File: src/rtl/encode_prefix_stream.sv
// Prefix encoder: turns one instruction request into a byte stream of REP, size prefix, then body.
// Latency: first byte valid the cycle after accept; one byte per cycle while out_ready is high.
// Backpressure: out_ready low freezes byte, last flag and state; in_ready is high only when idle.
//
// Ports:
//   clk, rst_n            clock, asynchronous active-low reset
//   in_valid / in_ready   request handshake; fields are unprefixed_instr, instr_len,
//                         prefix_operand_16bit, prefix_address_16bit, prefix_rep
//   out_byte / out_valid / out_ready / out_last   byte stream to the sink
//   err                   one-cycle pulse after an illegal request is accepted
//   raw_instr, raw_valid  only with ENCODE_PREFIX_RAW_OUT_EN defined: full encoded image,
//                         pulsed alongside the first stream byte
module encode_prefix_stream (
  input  logic        clk,
  input  logic        rst_n,
  input  logic        in_valid,
  output logic        in_ready,
  input  logic [87:0] unprefixed_instr,
  input  logic [3:0]  instr_len,
  input  logic        prefix_operand_16bit,
  input  logic        prefix_address_16bit,
  input  logic [1:0]  prefix_rep,
  output logic [7:0]  out_byte,
  output logic        out_valid,
  input  logic        out_ready,
  output logic        out_last,
  output logic        err
`ifdef ENCODE_PREFIX_RAW_OUT_EN
  ,
  output logic [95:0] raw_instr,
  output logic        raw_valid
`endif
);

  typedef enum logic [1:0] {IDLE, PFX, BODY} state_t;

  state_t state_q, state_d;

  logic [95:0] img_q;   // whole encoded instruction, stream byte k at bits [8k+7:8k]
  logic [1:0]  npfx_q;
  logic [3:0]  tot_q;   // npfx + instr_len, at most 12
  logic [3:0]  cnt_q;   // index of the byte currently presented
  logic        err_q;

  logic [1:0]  npfx_w;
  logic [4:0]  tot_w;
  logic        illegal_w;
  logic [7:0]  rep_byte_w;
  logic [7:0]  sz_byte_w;
  logic [15:0] pfx_w;
  logic [87:0] body_mask_w;
  logic [95:0] img_w;
  logic        accept_w;
  logic        legal_accept_w;
  logic        hs_w;
  logic        pfx_last_w;
  logic        body_last_w;

  // Request decode and image assembly: prefixes packed into the low bytes,
  // body bytes beyond instr_len cleared so the image has a clean zero pad.
  always_comb begin
    npfx_w     = {1'b0, prefix_rep != 2'd0} + {1'b0, prefix_operand_16bit}
               + {1'b0, prefix_address_16bit};
    tot_w      = {1'b0, instr_len} + {3'b000, npfx_w};
    illegal_w  = (prefix_rep == 2'd3)
              || (prefix_operand_16bit && prefix_address_16bit)
              || (instr_len == 4'd0)
              || (instr_len > 4'd11)
              || (tot_w > 5'd12);
    rep_byte_w = (prefix_rep == 2'd1) ? 8'hF2 : 8'hF3;
    sz_byte_w  = prefix_operand_16bit ? 8'h66 : 8'h67;
    pfx_w      = 16'h0000;
    if (prefix_rep != 2'd0) begin
      pfx_w[7:0] = rep_byte_w;
      if (prefix_operand_16bit || prefix_address_16bit) pfx_w[15:8] = sz_byte_w;
    end else if (prefix_operand_16bit || prefix_address_16bit) begin
      pfx_w[7:0] = sz_byte_w;
    end
    body_mask_w = '0;
    for (int k = 0; k < 11; k++) begin
      body_mask_w[8*k +: 8] = (4'(k) < instr_len) ? 8'hFF : 8'h00;
    end
    img_w = ({8'h00, unprefixed_instr & body_mask_w} << {npfx_w, 3'b000})
          | {80'h0, pfx_w};
  end

  assign accept_w       = in_valid && in_ready;
  assign legal_accept_w = accept_w && !illegal_w;
  assign hs_w           = out_valid && out_ready;
  assign pfx_last_w     = (cnt_q == ({2'b00, npfx_q} - 4'd1));
  assign body_last_w    = (cnt_q == (tot_q - 4'd1));

  // State register
  always_ff @(posedge clk or negedge rst_n) begin
    if (!rst_n) state_q <= IDLE;
    else        state_q <= state_d;
  end

  // Next-state logic
  always_comb begin
    state_d = state_q;
    case (state_q)
      IDLE: if (legal_accept_w) state_d = (npfx_w != 2'd0) ? PFX : BODY;
      PFX:  if (out_ready && pfx_last_w) state_d = BODY;
      BODY: if (out_ready && body_last_w) state_d = IDLE;
      default: state_d = IDLE;
    endcase
  end

  // Outputs; out_byte is forced to zero while idle so reset shows 8'h00 at once.
  always_comb begin
    in_ready  = (state_q == IDLE);
    out_valid = (state_q != IDLE);
    out_byte  = out_valid ? img_q[{cnt_q, 3'b000} +: 8] : 8'h00;
    out_last  = (state_q == BODY) && body_last_w;
    err       = err_q;
  end

  // Request capture and byte counter; the counter runs straight through
  // prefixes into body because both live in the same image.
  always_ff @(posedge clk or negedge rst_n) begin
    if (!rst_n) begin
      img_q  <= '0;
      npfx_q <= 2'd0;
      tot_q  <= 4'd0;
      cnt_q  <= 4'd0;
      err_q  <= 1'b0;
    end else begin
      err_q <= accept_w && illegal_w;
      if (legal_accept_w) begin
        img_q  <= img_w;
        npfx_q <= npfx_w;
        tot_q  <= tot_w[3:0];
        cnt_q  <= 4'd0;
      end else if (hs_w) begin
        cnt_q <= body_last_w ? 4'd0 : cnt_q + 4'd1;
      end
    end
  end

`ifdef ENCODE_PREFIX_RAW_OUT_EN
  logic raw_valid_q;

  // First stream byte always appears the cycle after a legal accept.
  always_ff @(posedge clk or negedge rst_n) begin
    if (!rst_n) raw_valid_q <= 1'b0;
    else        raw_valid_q <= legal_accept_w;
  end

  assign raw_instr = img_q;
  assign raw_valid = raw_valid_q;
`endif

endmodule

File: config.mk
export PLATFORM = asap7
export DESIGN_NAME = encode_prefix_stream
export DESIGN_NICKNAME = d
export VERILOG_FILES = /design/src/rtl/encode_prefix_stream.sv
export SDC_FILE = /design/constraint.sdc
export NUM_CORES = 1
export LEC_CHECK = 0
export ABC_AREA = 1
export ABC_CLOCK_PERIOD_IN_PS = 750
export BUFFER_PORTS_ARGS = -buffer_cell BUFx2_ASAP7_75t_R
export CORE_MARGIN = 1.2
export CORE_UTILIZATION = 65
export CORNER = TC
export DETAILED_ROUTE_END_ITERATION = 8
export PLACE_DENSITY = 0.95
export SETUP_SLACK_MARGIN = 50.0
export SYNTH_ARGS = -nofsm -noshare
export SYNTH_HDL_FRONTEND = slang
export SYNTH_SLANG_ARGS = --single-unit
File: constraint.sdc
# times in ps, capacitances in fF
create_clock -name clk -period 750 [get_ports clk]
set_clock_uncertainty 10 [all_clocks]
set_input_delay 75 -clock clk [delete_from_list [all_inputs] [get_ports clk]]
set_output_delay 75 -clock clk [all_outputs]
set_load 2 [all_outputs]
==> summary.md, run 1 <==
| Metric | Value |
|---|---|
| Die area | 288 um^2 |
| WL final | about 3.3 mm |
| GR Overflow Total | 0 |
| Sequential fraction of the synthesis area | between 20% and 30% |
| IO buf count | 111 |
| Crit-path max FO | 86 |
| Vias per inst | 7.72 |
| Setup Viol. Count Final | 0 |
| Vias in the first global route | between 9000 and 10000 |
| Core ar. | 208 um^2 |
| Max IR drop VDD | around 3.3 mV |
| Final WS setup | between 200 and 250 ps |
| H-Tree Depth | 3 |
| First-pass GRT wire length | roughly 5.1 mm |
| Top cells by area, synth | DFFASRHQNx1 (30%), OAI21x1 (15%), NAND2x1 (9.1%) |
| Longest Clk Path Bufs | 2 |
| RSZ-0062 raised after global routing | false |
| DIE WIDTH | 17.0 um |
| Yosys warning count | 1 |
| CP required | 787 ps |
| Gpl congestion | between 0.6 and 0.7 |
| DR iter-0 viols | 337 |
| Post-CTS sizing | 0 |
| All-layer global routing usage | 13.9% |
| XOR/XNOR share of the synthesized area | 1.39% |
| Distinct cells, synth | 31 |
| Final net count | around 1400 |
| Final hold violation count | 0 |
| Overall power | 1.07 mW |
| Initial Utilization | 66.5% |
| Pre-CTS WS | about 150 ps |
| Multi-input logic area | 84.8 um^2 |
| Ratio of cells with drive above 1 in the final layout | 24.3% |
| Post CTS Setup Buffer Count | 0 |
| Avg WL per Cell | 2.32 um |
| Simple-gate share of the synthesized area | a little over a fifth |
| N_diodes | 0 |
| Period Utilization, post-route | roughly three quarters |
| Post-synth top area share | between 20% and 30% |
| Final Max Slew Viols | 0 |
| Max Clk Rate | 1.82 GHz |
| Synth area leader | DFFASRHQNx1 |
| Cells after synthesis | approximately 1100 |
| Outcome | completed |
| Pleak | 100 nW |
| DP HPWL | approximately 2.4 mm |
| Largest net degree at the start of global routing | 98 |
| Reg clk slew, reported paths | 28 ps |
| Mapped Area | about 140 um^2 |
| Pre-antenna DRT Iters | 4 |
| Worst slew margin | 15.5% |
| Max-cap viol count | 0 |
| Number of synthesized register bits | between 100 and 150 |
| CTS Hold Bufs | 0 |
| Worst Setup End Kind | flop |
| Worst skew pair latency | between 60 and 70 ps |
| Via count | 10842 |
| M4 Resource Use GR | under 10% |
| Pwr Density | 7080 nW/um^2 |
| Root buffer cell | BUFx4 |
| Compound-Gate Fraction of Synth Area | between 30% and 40% |
| Area delta synth->final | 9.17% |
| Least-Margin Pin Slew | 271 ps |
| Num rows | 53 |
| Critical path class | in -> reg |
| Antenna Nets Post-Route | 0 |
| Final Util | 72.6% |
| CP Launch Type | primary input |
| WP data arrival | 585 ps |
| Register Area | 41.3 um^2 |
| M3 wire len | 1.63 mm |
| M3 Use GR | 28.9% |
| GRT M2 Usage | 31.7% |
| Fraction of the mapped netlist area in adder cells | 0.295% |
| Tmin final | around 550 ps |
| Main combinational cell family by area after synthesis | compound AO/OA/AOI/OAI gates |
| Die H | 17.0 um |
| Global route hottest layer | M2 |
| DRC | 0 |
| Fill cells | 977 |
| I/O pin count | 112 |
| Synth Area per Inst | about 0.12 um^2 |
| M4 wire len | approximately 560 um |
| Setup TNS | 0 ps |
| Clk sink count | 109 |
| CTS tree | built |
| WL M2 | around 950 um |
| Num CTS Buffers | 9 |
| Hold crit path type | in -> async |
## power by group
group          internal, mW  total, mW  switching (mW)
Combinational         0.259      0.635           0.376
Clock                0.0432      0.100          0.0573
Sequential            0.282      0.332          0.0501
Total                 0.584       1.07           0.484
## final timing paths
path	from	end	slack, ps	cells after the start
hold reg to reg	img_q[1]$_DFFE_PN0P_	img_q[1]$_DFFE_PN0P_	46	1
hold / removal	rst_n	err$_DFF_PN0_	12	1
min in group clk	out_ready	state_q[1]$_DFFE_PN0P_	23	4
setup / recovery	prefix_rep[0]	img_q[30]$_DFFE_PN0P_	202	11
setup reg to reg	cnt_q[0]$_DFFE_PN0P_	cnt_q[2]$_DFFE_PN0P_	378	10
max in group asynchronous	rst_n	img_q[22]$_DFFE_PN0P_	571	2
## cell usage in the layout (no fill, tap or decap), types with 9 or more instances in the layout
| cell | count |
|---|---|
| OAI21x1 | 176 |
| NAND2x1 | 144 |
| INVx1 | 115 |
| BUFx2 | 111 |
| DFFASRHQNx1 | 109 |
| TIEHIx1 | 109 |
| AOI21x1 | 97 |
| AO21x1 | 81 |
| OA21x2 | 78 |
| NOR2x1 | 72 |
| AND2x2 | 45 |
| OR2x2 | 34 |
| OR3x1 | 22 |
| AOI22x1 | 16 |
| AND3x1 | 14 |
| XOR2x2 | 9 |
| BUFx4 | 9 |
| BUFx3 | 9 |
## metrics by stage
| stage | std cells | hold WS [ps] | instance area [um^2] |
|---|---|---|---|
| final | 1404 | 12.1 | 151 |
| after global routing | 1404 | 12.3 | 151 |
| after CTS | 1404 | 15.9 | 151 |
| after detailed placement | 1388 | 46.0 | 149 |
| after global placement | 1388 | 45.6 | 149 |
| after floorplan | 1242 | 43.8 | 143 |
## final cells by class
type / instances / area share, %
Clock buffer: 14 / 1.14
Clock inverter: 2 / 0.106
Inverter: 118 / 3.49
Multi-Input combinational cell: 821 / 56.2
Sequential cell: 109 / 27.4
Tap cell: 106 / 2.05
Tie cell: 109 / 3.16
Timing Repair Buffer: 125 / 6.42
## cell usage after synthesis
cell type and n:
FAx1 2, BUFx2 67, BUFx4f 2, AO21x1 81
XOR2x2 9, AOI21x1 97, BUFx6f 1, INVx1 117
AOI211x1 8, NAND2x1 144, AND3x1 14, INVx4 1
TIEHIx1 1, AO22x1 8, BUFx3 13, NAND3x2 1
NAND3x1 1, NOR2x1 72, AOI22x1 16, OR3x1 22
DFFASRHQNx1 109, OAI21x1 176, NOR3x2 1, BUFx4 1
AND2x2 45, OA21x2 78, XNOR2x2 3, BUFx12f 1
AND4x1 4, OR2x2 34, OAI22x1 5
## layer usage
layer | share of wire [%] | vias to the layer above
M7 | 0 | -
M6 | 0 | 0
M5 | 3.5 | 0
M4 | 17 | 124
M3 | 50 | 1066
M2 | 29 | 5694
M1 | - | 3958
## worst max-delay path, cell delays in order
cell and delay [ps]:
BUFx2 21, NOR2x1 29, FAx1 81, BUFx6f 67
INVx3 89, BUFx6f 51, BUFx3 39, OA21x2 25
AO21x1 25, AO21x1 24, OAI21x1 13
## cell families after synthesis
group                    count (synthesis)
buffers and inverters                  203
flip-flops                             109
adder cells (fa/ha/maj)                  2
other                                    1
AO/OA/AOI/OAI                          469
AND/OR/NAND/NOR                        338
XOR/XNOR                                12
## flip-flops by register name, summed over array words and instances (netlist names)
register  count
cnt_q         4
err           1
img_q        96
npfx_q        2
state_q       2
tot_q         4
(Power assumes the default switching activity.)
==> run 2, diff against run 1 <==
--- a/config.mk
+++ b/config.mk
@@ -6,13 +6,13 @@
 export NUM_CORES = 1
 export LEC_CHECK = 0
 export ABC_AREA = 1
-export ABC_CLOCK_PERIOD_IN_PS = 750
+export ABC_CLOCK_PERIOD_IN_PS = 500
 export BUFFER_PORTS_ARGS = -buffer_cell BUFx2_ASAP7_75t_R
 export CORE_MARGIN = 1.2
-export CORE_UTILIZATION = 65
+export CORE_UTILIZATION = 55
 export CORNER = TC
 export DETAILED_ROUTE_END_ITERATION = 8
-export PLACE_DENSITY = 0.95
+export PLACE_DENSITY = 0.92
 export SETUP_SLACK_MARGIN = 50.0
 export SYNTH_ARGS = -nofsm -noshare
 export SYNTH_HDL_FRONTEND = slang
==> constraint.sdc (replaced) <==
# times in ps, capacitances in fF
create_clock -name clk -period 500 [get_ports clk]
set_clock_uncertainty 10 [all_clocks]
set_input_delay 50 -clock clk [delete_from_list [all_inputs] [get_ports clk]]
set_output_delay 50 -clock clk [all_outputs]
set_load 2 [all_outputs]
==> summary.md, run 2 (synthesized netlist as in run 1, its figures left out) <==
| Metric | Value |
|---|---|
| RSZ-0062 raised after global routing | false |
| Final Max Slew Viols | 0 |
| I/O pin count | 112 |
| Pwr Density | 10500 nW/um^2 |
| Max Clk Rate | 2.28 GHz |
| Num CTS Buffers | 9 |
| N_diodes | 0 |
| Fin Hold WS | -2.66 ps |
| Period Utilization, post-route | 87.7% |
| Die H | approximately 18 um |
| Setup Viol. Count Final | 0 |
| CP max stage cell | DFFASRHQNx1 |
| DRC | 0 |
| Failing checks | negative hold slack |
| Most frequent cells in the layout | OAI21x1 (176), NAND2x1 (142), INVx1 (113), BUFx2 (113) |
| Register Area | 41.3 um^2 |
| Final hold violation count | 2 |
| DP HPWL | 2.58 mm |
| CTS tree | built |
| Tmin final | 438 ps |
| WL final | around 3.4 mm |
| Vias in the first global route | 9852 |
| Max-cap viol count | 0 |
| GR Overflow Total | 0 |
| Final net count | around 1400 |
| H-Tree Depth | 3 |
| Most common cell after layout, fill and taps aside | OAI21x1 |
| Via count | 10936 |
| All-layer global routing usage | 12.0% |
| Crit Reg-Reg Startpoint | state_q[0]$_DFFE_PN0P_ |
| Least-Margin Pin Slew | 261 ps |
| Clk sink count | between 100 and 150 |
| Max IR drop VDD | between 6 and 7 mV |
| First-pass GRT wire length | 5.23 mm |
| Area delta synth->final | 10.9% |
| Max reg flops | 96 |
| Pleak | 104 nW |
| Multi-input logic area | between 80 and 90 um^2 |
| Fill cells | around 1200 |
| Reg-to-reg slack, setup | around 170 ps |
| Biggest regs | img_q (96), cnt_q (4), tot_q (4) |
| DIE WIDTH | 18.3 um |
| Outcome | finished, violations left |
| Pre-CTS WS | -6.03 ps |
| Critical path class | reg -> out |
| Crit-path cells | BUFx3 > NOR2x1 > BUFx4 > AOI22x1 > AOI21x1 > NOR2x1 > AOI21x1 > BUFx2 |
| Ratio of cells with drive above 1 in the final layout | between 20 and 30% |
| Crit-path max FO | 26 |
| Reg clk slew, reported paths | around 32 ps |
| CP required | about 440 ps |
| Worst skew pair latency | around 68 ps |
| CP Launch Type | flop |
| DR iter-0 viols | 251 |
| IO buf count | ~110 |
| CP startpoint | cnt_q[0]$_DFFE_PN0P_ |
| Avg WL per Cell | 2.34 um |
| Vias per inst | 7.64 |
| Longest Clk Path Bufs | 2 |
| Path depth of the worst reg2reg path | 6 |
| Initial Utilization | between 50% and 60% |
| Num rows | just under 60 |
| Core ar. | 247 um^2 |
| Root buffer cell | BUFx4 |
| Slowest stage delay, CP | 65 ps |
| Antenna Nets Post-Route | 0 |
| Worst slew margin | 18.3% |
| Largest net degree at the start of global routing | 85 |
| Final WS setup | 61.5 ps |
| Hold crit path type | in -> async |
| RR Endpoint | img_q[59]$_DFFE_PN0P_ |
| Largest Register | img_q |
| Die area | roughly 330 um^2 |
| WP data arrival | 378 ps |
| Pre-antenna DRT Iters | 4 |
| Worst Setup End Kind | output port |
| Gpl congestion | 0.595 |
| Finished Layout Cells | 1432 |
| Placed cell count | 1413 |
| Setup TNS | 0 ps |
run 2: repair_timing:
item / CTS / global route
setup endpoints to repair: 8 / 16
hold buffers: 0 / 2
resized for setup: 1 / 1
setup buffers: 0 / 1
endpoints found under the hold margin: 0 / 2
pin swaps: 0 / 1
run 2: stage by stage:
stage               hold WS, ps  utilization, %  power (mW)  area [um^2]
floorplan                  18.8               -        1.33          144
global placement           45.9            61.2        1.44          151
detailed placement         47.5            61.2        1.46          151
CTS                       0.120            62.0        1.59          153
global route               1.13            62.1        1.65          153
finish                    -2.66            62.1        1.61          153
run 2: critical path: cells and delay by family (launching register included):
family | cells | cell delay [ps]
AO/OA/AOI/OAI | 3 | 68
AND/OR/NAND/NOR | 2 | 40
flip-flops | 1 | 65
buffers and inverters | 3 | 129
run 2: routing by layer:
layer  wire length (um)  up-vias  track usage, %
M4                  538      122            2.57
M2                  976     5782            27.3
M3                 1730     1039            25.4
M7                    0        -               0
M1                    -     3993               -
M6                    0        0               0
M5                  108        0            2.76
run 2: final cells by class:
class                      instances  share of cell area, %
inverter                         118                   3.45
tap                              116                   2.21
multi-input combinational        821                   55.5
sequential                       109                   27.0
clock inverter                     3                  0.143
clock buffer                      13                  0.990
timing repair buffer             143                   7.64
tie                              109                   3.11
run 2: where the power goes:
group	total (mW)	switching (mW)	leakage (nW)	internal, mW
sequential	0.502	0.0778	18.4	0.424
combinational	0.964	0.571	83.3	0.393
clock	0.142	0.0853	2.09	0.0571
total	1.61	0.734	104	0.874
run 2: how the worst max path moves through the flow:
stage / cells past startpoint / slack [ps] / to
6_report: 8 / 62 / out_byte[5]
3_5_place_dp: 12 / -6 / img_q[63]$_DFFE_PN0P_
3_3_place_gp: 12 / 3 / img_q[58]$_DFFE_PN0P_
4_1_cts: 8 / 62 / out_byte[1]
5_1_grt: 8 / 50 / out_byte[1]
2_1_floorplan: 15 / 35 / img_q[71]$_DFFE_PN0P_
==> run 3, diff against run 2 <==
--- a/config.mk
+++ b/config.mk
@@ -8,11 +8,13 @@
 export ABC_AREA = 1
 export ABC_CLOCK_PERIOD_IN_PS = 500
 export BUFFER_PORTS_ARGS = -buffer_cell BUFx2_ASAP7_75t_R
-export CORE_MARGIN = 1.2
-export CORE_UTILIZATION = 55
+export CELL_PAD_IN_SITES_DETAIL_PLACEMENT = 1
+export CELL_PAD_IN_SITES_GLOBAL_PLACEMENT = 2
+export CORE_UTILIZATION = 35
 export CORNER = TC
 export DETAILED_ROUTE_END_ITERATION = 8
-export PLACE_DENSITY = 0.92
+export GPL_TIMING_DRIVEN = 0
+export PLACE_DENSITY = 0.91
 export SETUP_SLACK_MARGIN = 50.0
 export SYNTH_ARGS = -nofsm -noshare
 export SYNTH_HDL_FRONTEND = slang
==> summary.md, run 3 (synthesized netlist as in run 1, its figures left out) <==
| Metric | Value |
|---|---|
| Crit Reg-Reg Startpoint | cnt_q[2]$_DFFE_PN0P_ |
| Max IR drop VDD | between 2 and 2.5 mV |
| Antenna Nets Post-Route | 0 |
| Die area | 478 um^2 |
| Most frequent cells in the layout | OAI21x1 (176), BUFx2 (163), NAND2x1 (142) |
| Finished Layout Cells | 1538 |
| Clk sink count | 109 |
| WP data arrival | 490 ps |
| H-Tree Depth | 3 |
| HP Start | unprefixed_instr[12] |
| Critical path class | in -> reg |
| Pre-CTS WS | -94.6 ps |
| Sequential power share | 29.0% |
| Worst skew pair latency | between 70 and 80 ps |
| IO buf count | ~110 |
| Final net count | 1489 |
| Vias per inst | 7.51 |
| DRC | 0 |
| Setup Viol. Count Final | 0 |
| Worst hold path stage count | 4 |
| Fill cells | between 2000 and 3000 |
| DP HPWL | 3.54 mm |
| First-pass GRT wire length | around 6.4 mm |
| Finished Cell Area | 162 um^2 |
| RR Endpoint | state_q[1]$_DFFE_PN0P_ |
| Reg clk slew, reported paths | 33 ps |
| Clock Power Share | 9.2% |
| Max reg flops | 96 |
| CP Launch Type | primary input |
| Via count | 11543 |
| DIE WIDTH | 21.9 um |
| Internal power | 0.912 mW |
| Final hold violation count | 0 |
| Vias in the first global route | approximately 11000 |
| CTS tree | built |
| Biggest regs | img_q (96), cnt_q (4), tot_q (4) |
| I/O pin count | 112 |
| Crit path buf inv count | 8 |
| Avg WL per Cell | 2.88 um |
| CP max stage cell | FAx1 |
| Crit-path most repeated cell | OAI21x1 |
| Slowest stage delay, CP | 70 ps |
| CP required | 542 ps |
| Max-cap viol count | 0 |
| Sw frac | 45.7% |
| Most common cell after layout, fill and taps aside | OAI21x1 |
| Root buffer cell | BUFx4 |
| Core ar. | 391 um^2 |
| Cell family with most CP delay | buffers and inverters |
| Gpl congestion | 0.617 |
| Placed Area | 157 um^2 |
| Period Utilization, post-route | 89.7% |
| Path depth of the worst reg2reg path | 8 |
| Outcome | completed |
| GR Overflow Total | 0 |
| Max Clk Rate | 2.23 GHz |
| Longest Clk Path Bufs | 2 |
| Placed cell count | 1498 |
| Least-Margin Pin Slew | 133 ps |
| Setup TNS | 0 ps |
| Pleak | 114 nW |
| DR iter-0 viols | 163 |
| Initial Utilization | 35.4% |
| Fin Hold WS | 4.58 ps |
| Pwr Density | 10400 nW/um^2 |
| Pre-antenna DRT Iters | 4 |
| Num CTS Buffers | 9 |
| Final WS setup | 51.4 ps |
| Largest Register | img_q |
| Largest net degree at the start of global routing | 40 |
| Hold endpoint | img_q[12]$_DFFE_PN0P_ |
| Hold crit path type | in -> reg |
| Worst Setup End Kind | flop |
| Tmin final | 449 ps |
| Ratio of cells with drive above 1 in the final layout | ~30% |
| Crit-path cells | BUFx3 > INVx3 > FAx1 > INVx2 > BUFx2 > FAx1 > BUFx3 > OR2x2 > OAI21x1 > NAND3x2 > INVx4 > BUFx12f > BUFx12f > OAI21x1 > OAI21x1 |
| Num rows | 73 |
| Die H | 21.9 um |
| Reg-to-reg slack, setup | 197 ps |
| All-layer global routing usage | 11.1% |
| Final Max Slew Viols | 0 |
| N_diodes | 0 |
| WL final | 4.44 mm |
| Worst slew margin | about three fifths |
| Area delta synth->final | 17.1% |
| Comb power frac | 61.8% |
| Sw Pwr | 0.769 mW |
| RSZ-0062 raised after global routing | false |
| Crit-path max FO | 10 |
==> run 3: cell types whose count changed in the layout (fill, tap and decap cells not counted), moves of 2 or more <==
| cell | previous run | this run |
|---|---|---|
| BUFx2 | 113 | 163 |
| BUFx12f | 0 | 6 |
| NOR2x2 | 1 | 3 |
| NOR2x1 | 71 | 69 |
| INVx2 | 2 | 5 |
| BUFx6f | 12 | 7 |
| BUFx4f | 0 | 5 |
| BUFx3 | 17 | 33 |
| INVx1 | 113 | 111 |
==> run 3: area by class of cell <==
cell class              count  area [um^2]  share of cell area (%)
plain buffers              85         7.63                    4.71
clock buffers              14         1.75                    1.08
clock inverters             2        0.146                  0.0901
inverters                 118         5.32                    3.29
multi-input cells         822         85.3                    52.7
flip-flops and latches    109         41.3                    25.5
well taps                 146         4.26                    2.63
tie cells                 109         4.77                    2.95
repair buffers            132         11.2                    6.93
repair inverters            1       0.0583                  0.0361
==> run 3: per-stage QoR <==
step | util (%) | power, mW
global route | 41.4 | 1.74
finish | 41.4 | 1.68
CTS | 41.1 | 1.67
detailed placement | 40.1 | 1.51
floorplan | - | 1.33
global placement | 39.9 | 1.49
==> run 3: worst max-delay path by stage <==
stage / start / to / cells after the start
after detailed placement: prefix_rep[0] / img_q[72]$_DFFE_PN0P_ / 16
final: prefix_operand_16bit / img_q[72]$_DFFE_PN0P_ / 15
after global routing: prefix_operand_16bit / img_q[39]$_DFFE_PN0P_ / 17
after floorplan: prefix_rep[0] / img_q[71]$_DFFE_PN0P_ / 15
after CTS: cnt_q[0]$_DFFE_PN0P_ / out_byte[2] / 9
after global placement: prefix_rep[0] / img_q[77]$_DFFE_PN0P_ / 15
==> run 3: power by group through the flow <==
| stage | sequential, mW | combinational [mW] | clock (mW) |
|---|---|---|---|
| finish | 0.487 | 1.04 | 0.155 |
| detailed placement | 0.495 | 1.01 | 0 |
| CTS | 0.487 | 1.03 | 0.155 |
| global placement | 0.494 | 0.996 | 0 |
| global route | 0.493 | 1.08 | 0.162 |
| floorplan | 0.484 | 0.842 | 0 |
==> run 3: worst reg2reg max path: cells and delay by family, from the launching register on <==
kind | cells | stage delay, ps
flops | 1 | 59
simple gates | 4 | 135
buf+inv | 2 | 55
compound gates | 2 | 30
==> run 3: routing by layer <==
metal | part of all wire [%] | vias to the layer above | wire length (um) | track usage, %
M2 | 37 | 6500 | 1620 | 25.7
M1 | - | 4147 | - | -
M7 | 0 | - | 0 | 0
M6 | 0 | 0 | 0 | 0
M5 | 2.5 | 0 | 110 | 2.06
M4 | 11 | 99 | 488 | 2.71
M3 | 50 | 797 | 2220 | 23.3
==> run 3: timing repair <==
| item | in CTS | in global routing |
|---|---|---|
| pin swaps | 7 | 5 |
| cloned | 4 | 0 |
| setup endpoints to repair | 116 | 106 |
| resized for setup | 20 | 16 |
| hold buffers | 4 | 1 |
| endpoints found under the hold margin | 38 | 1 |
| setup buffers | 10 | 5 |
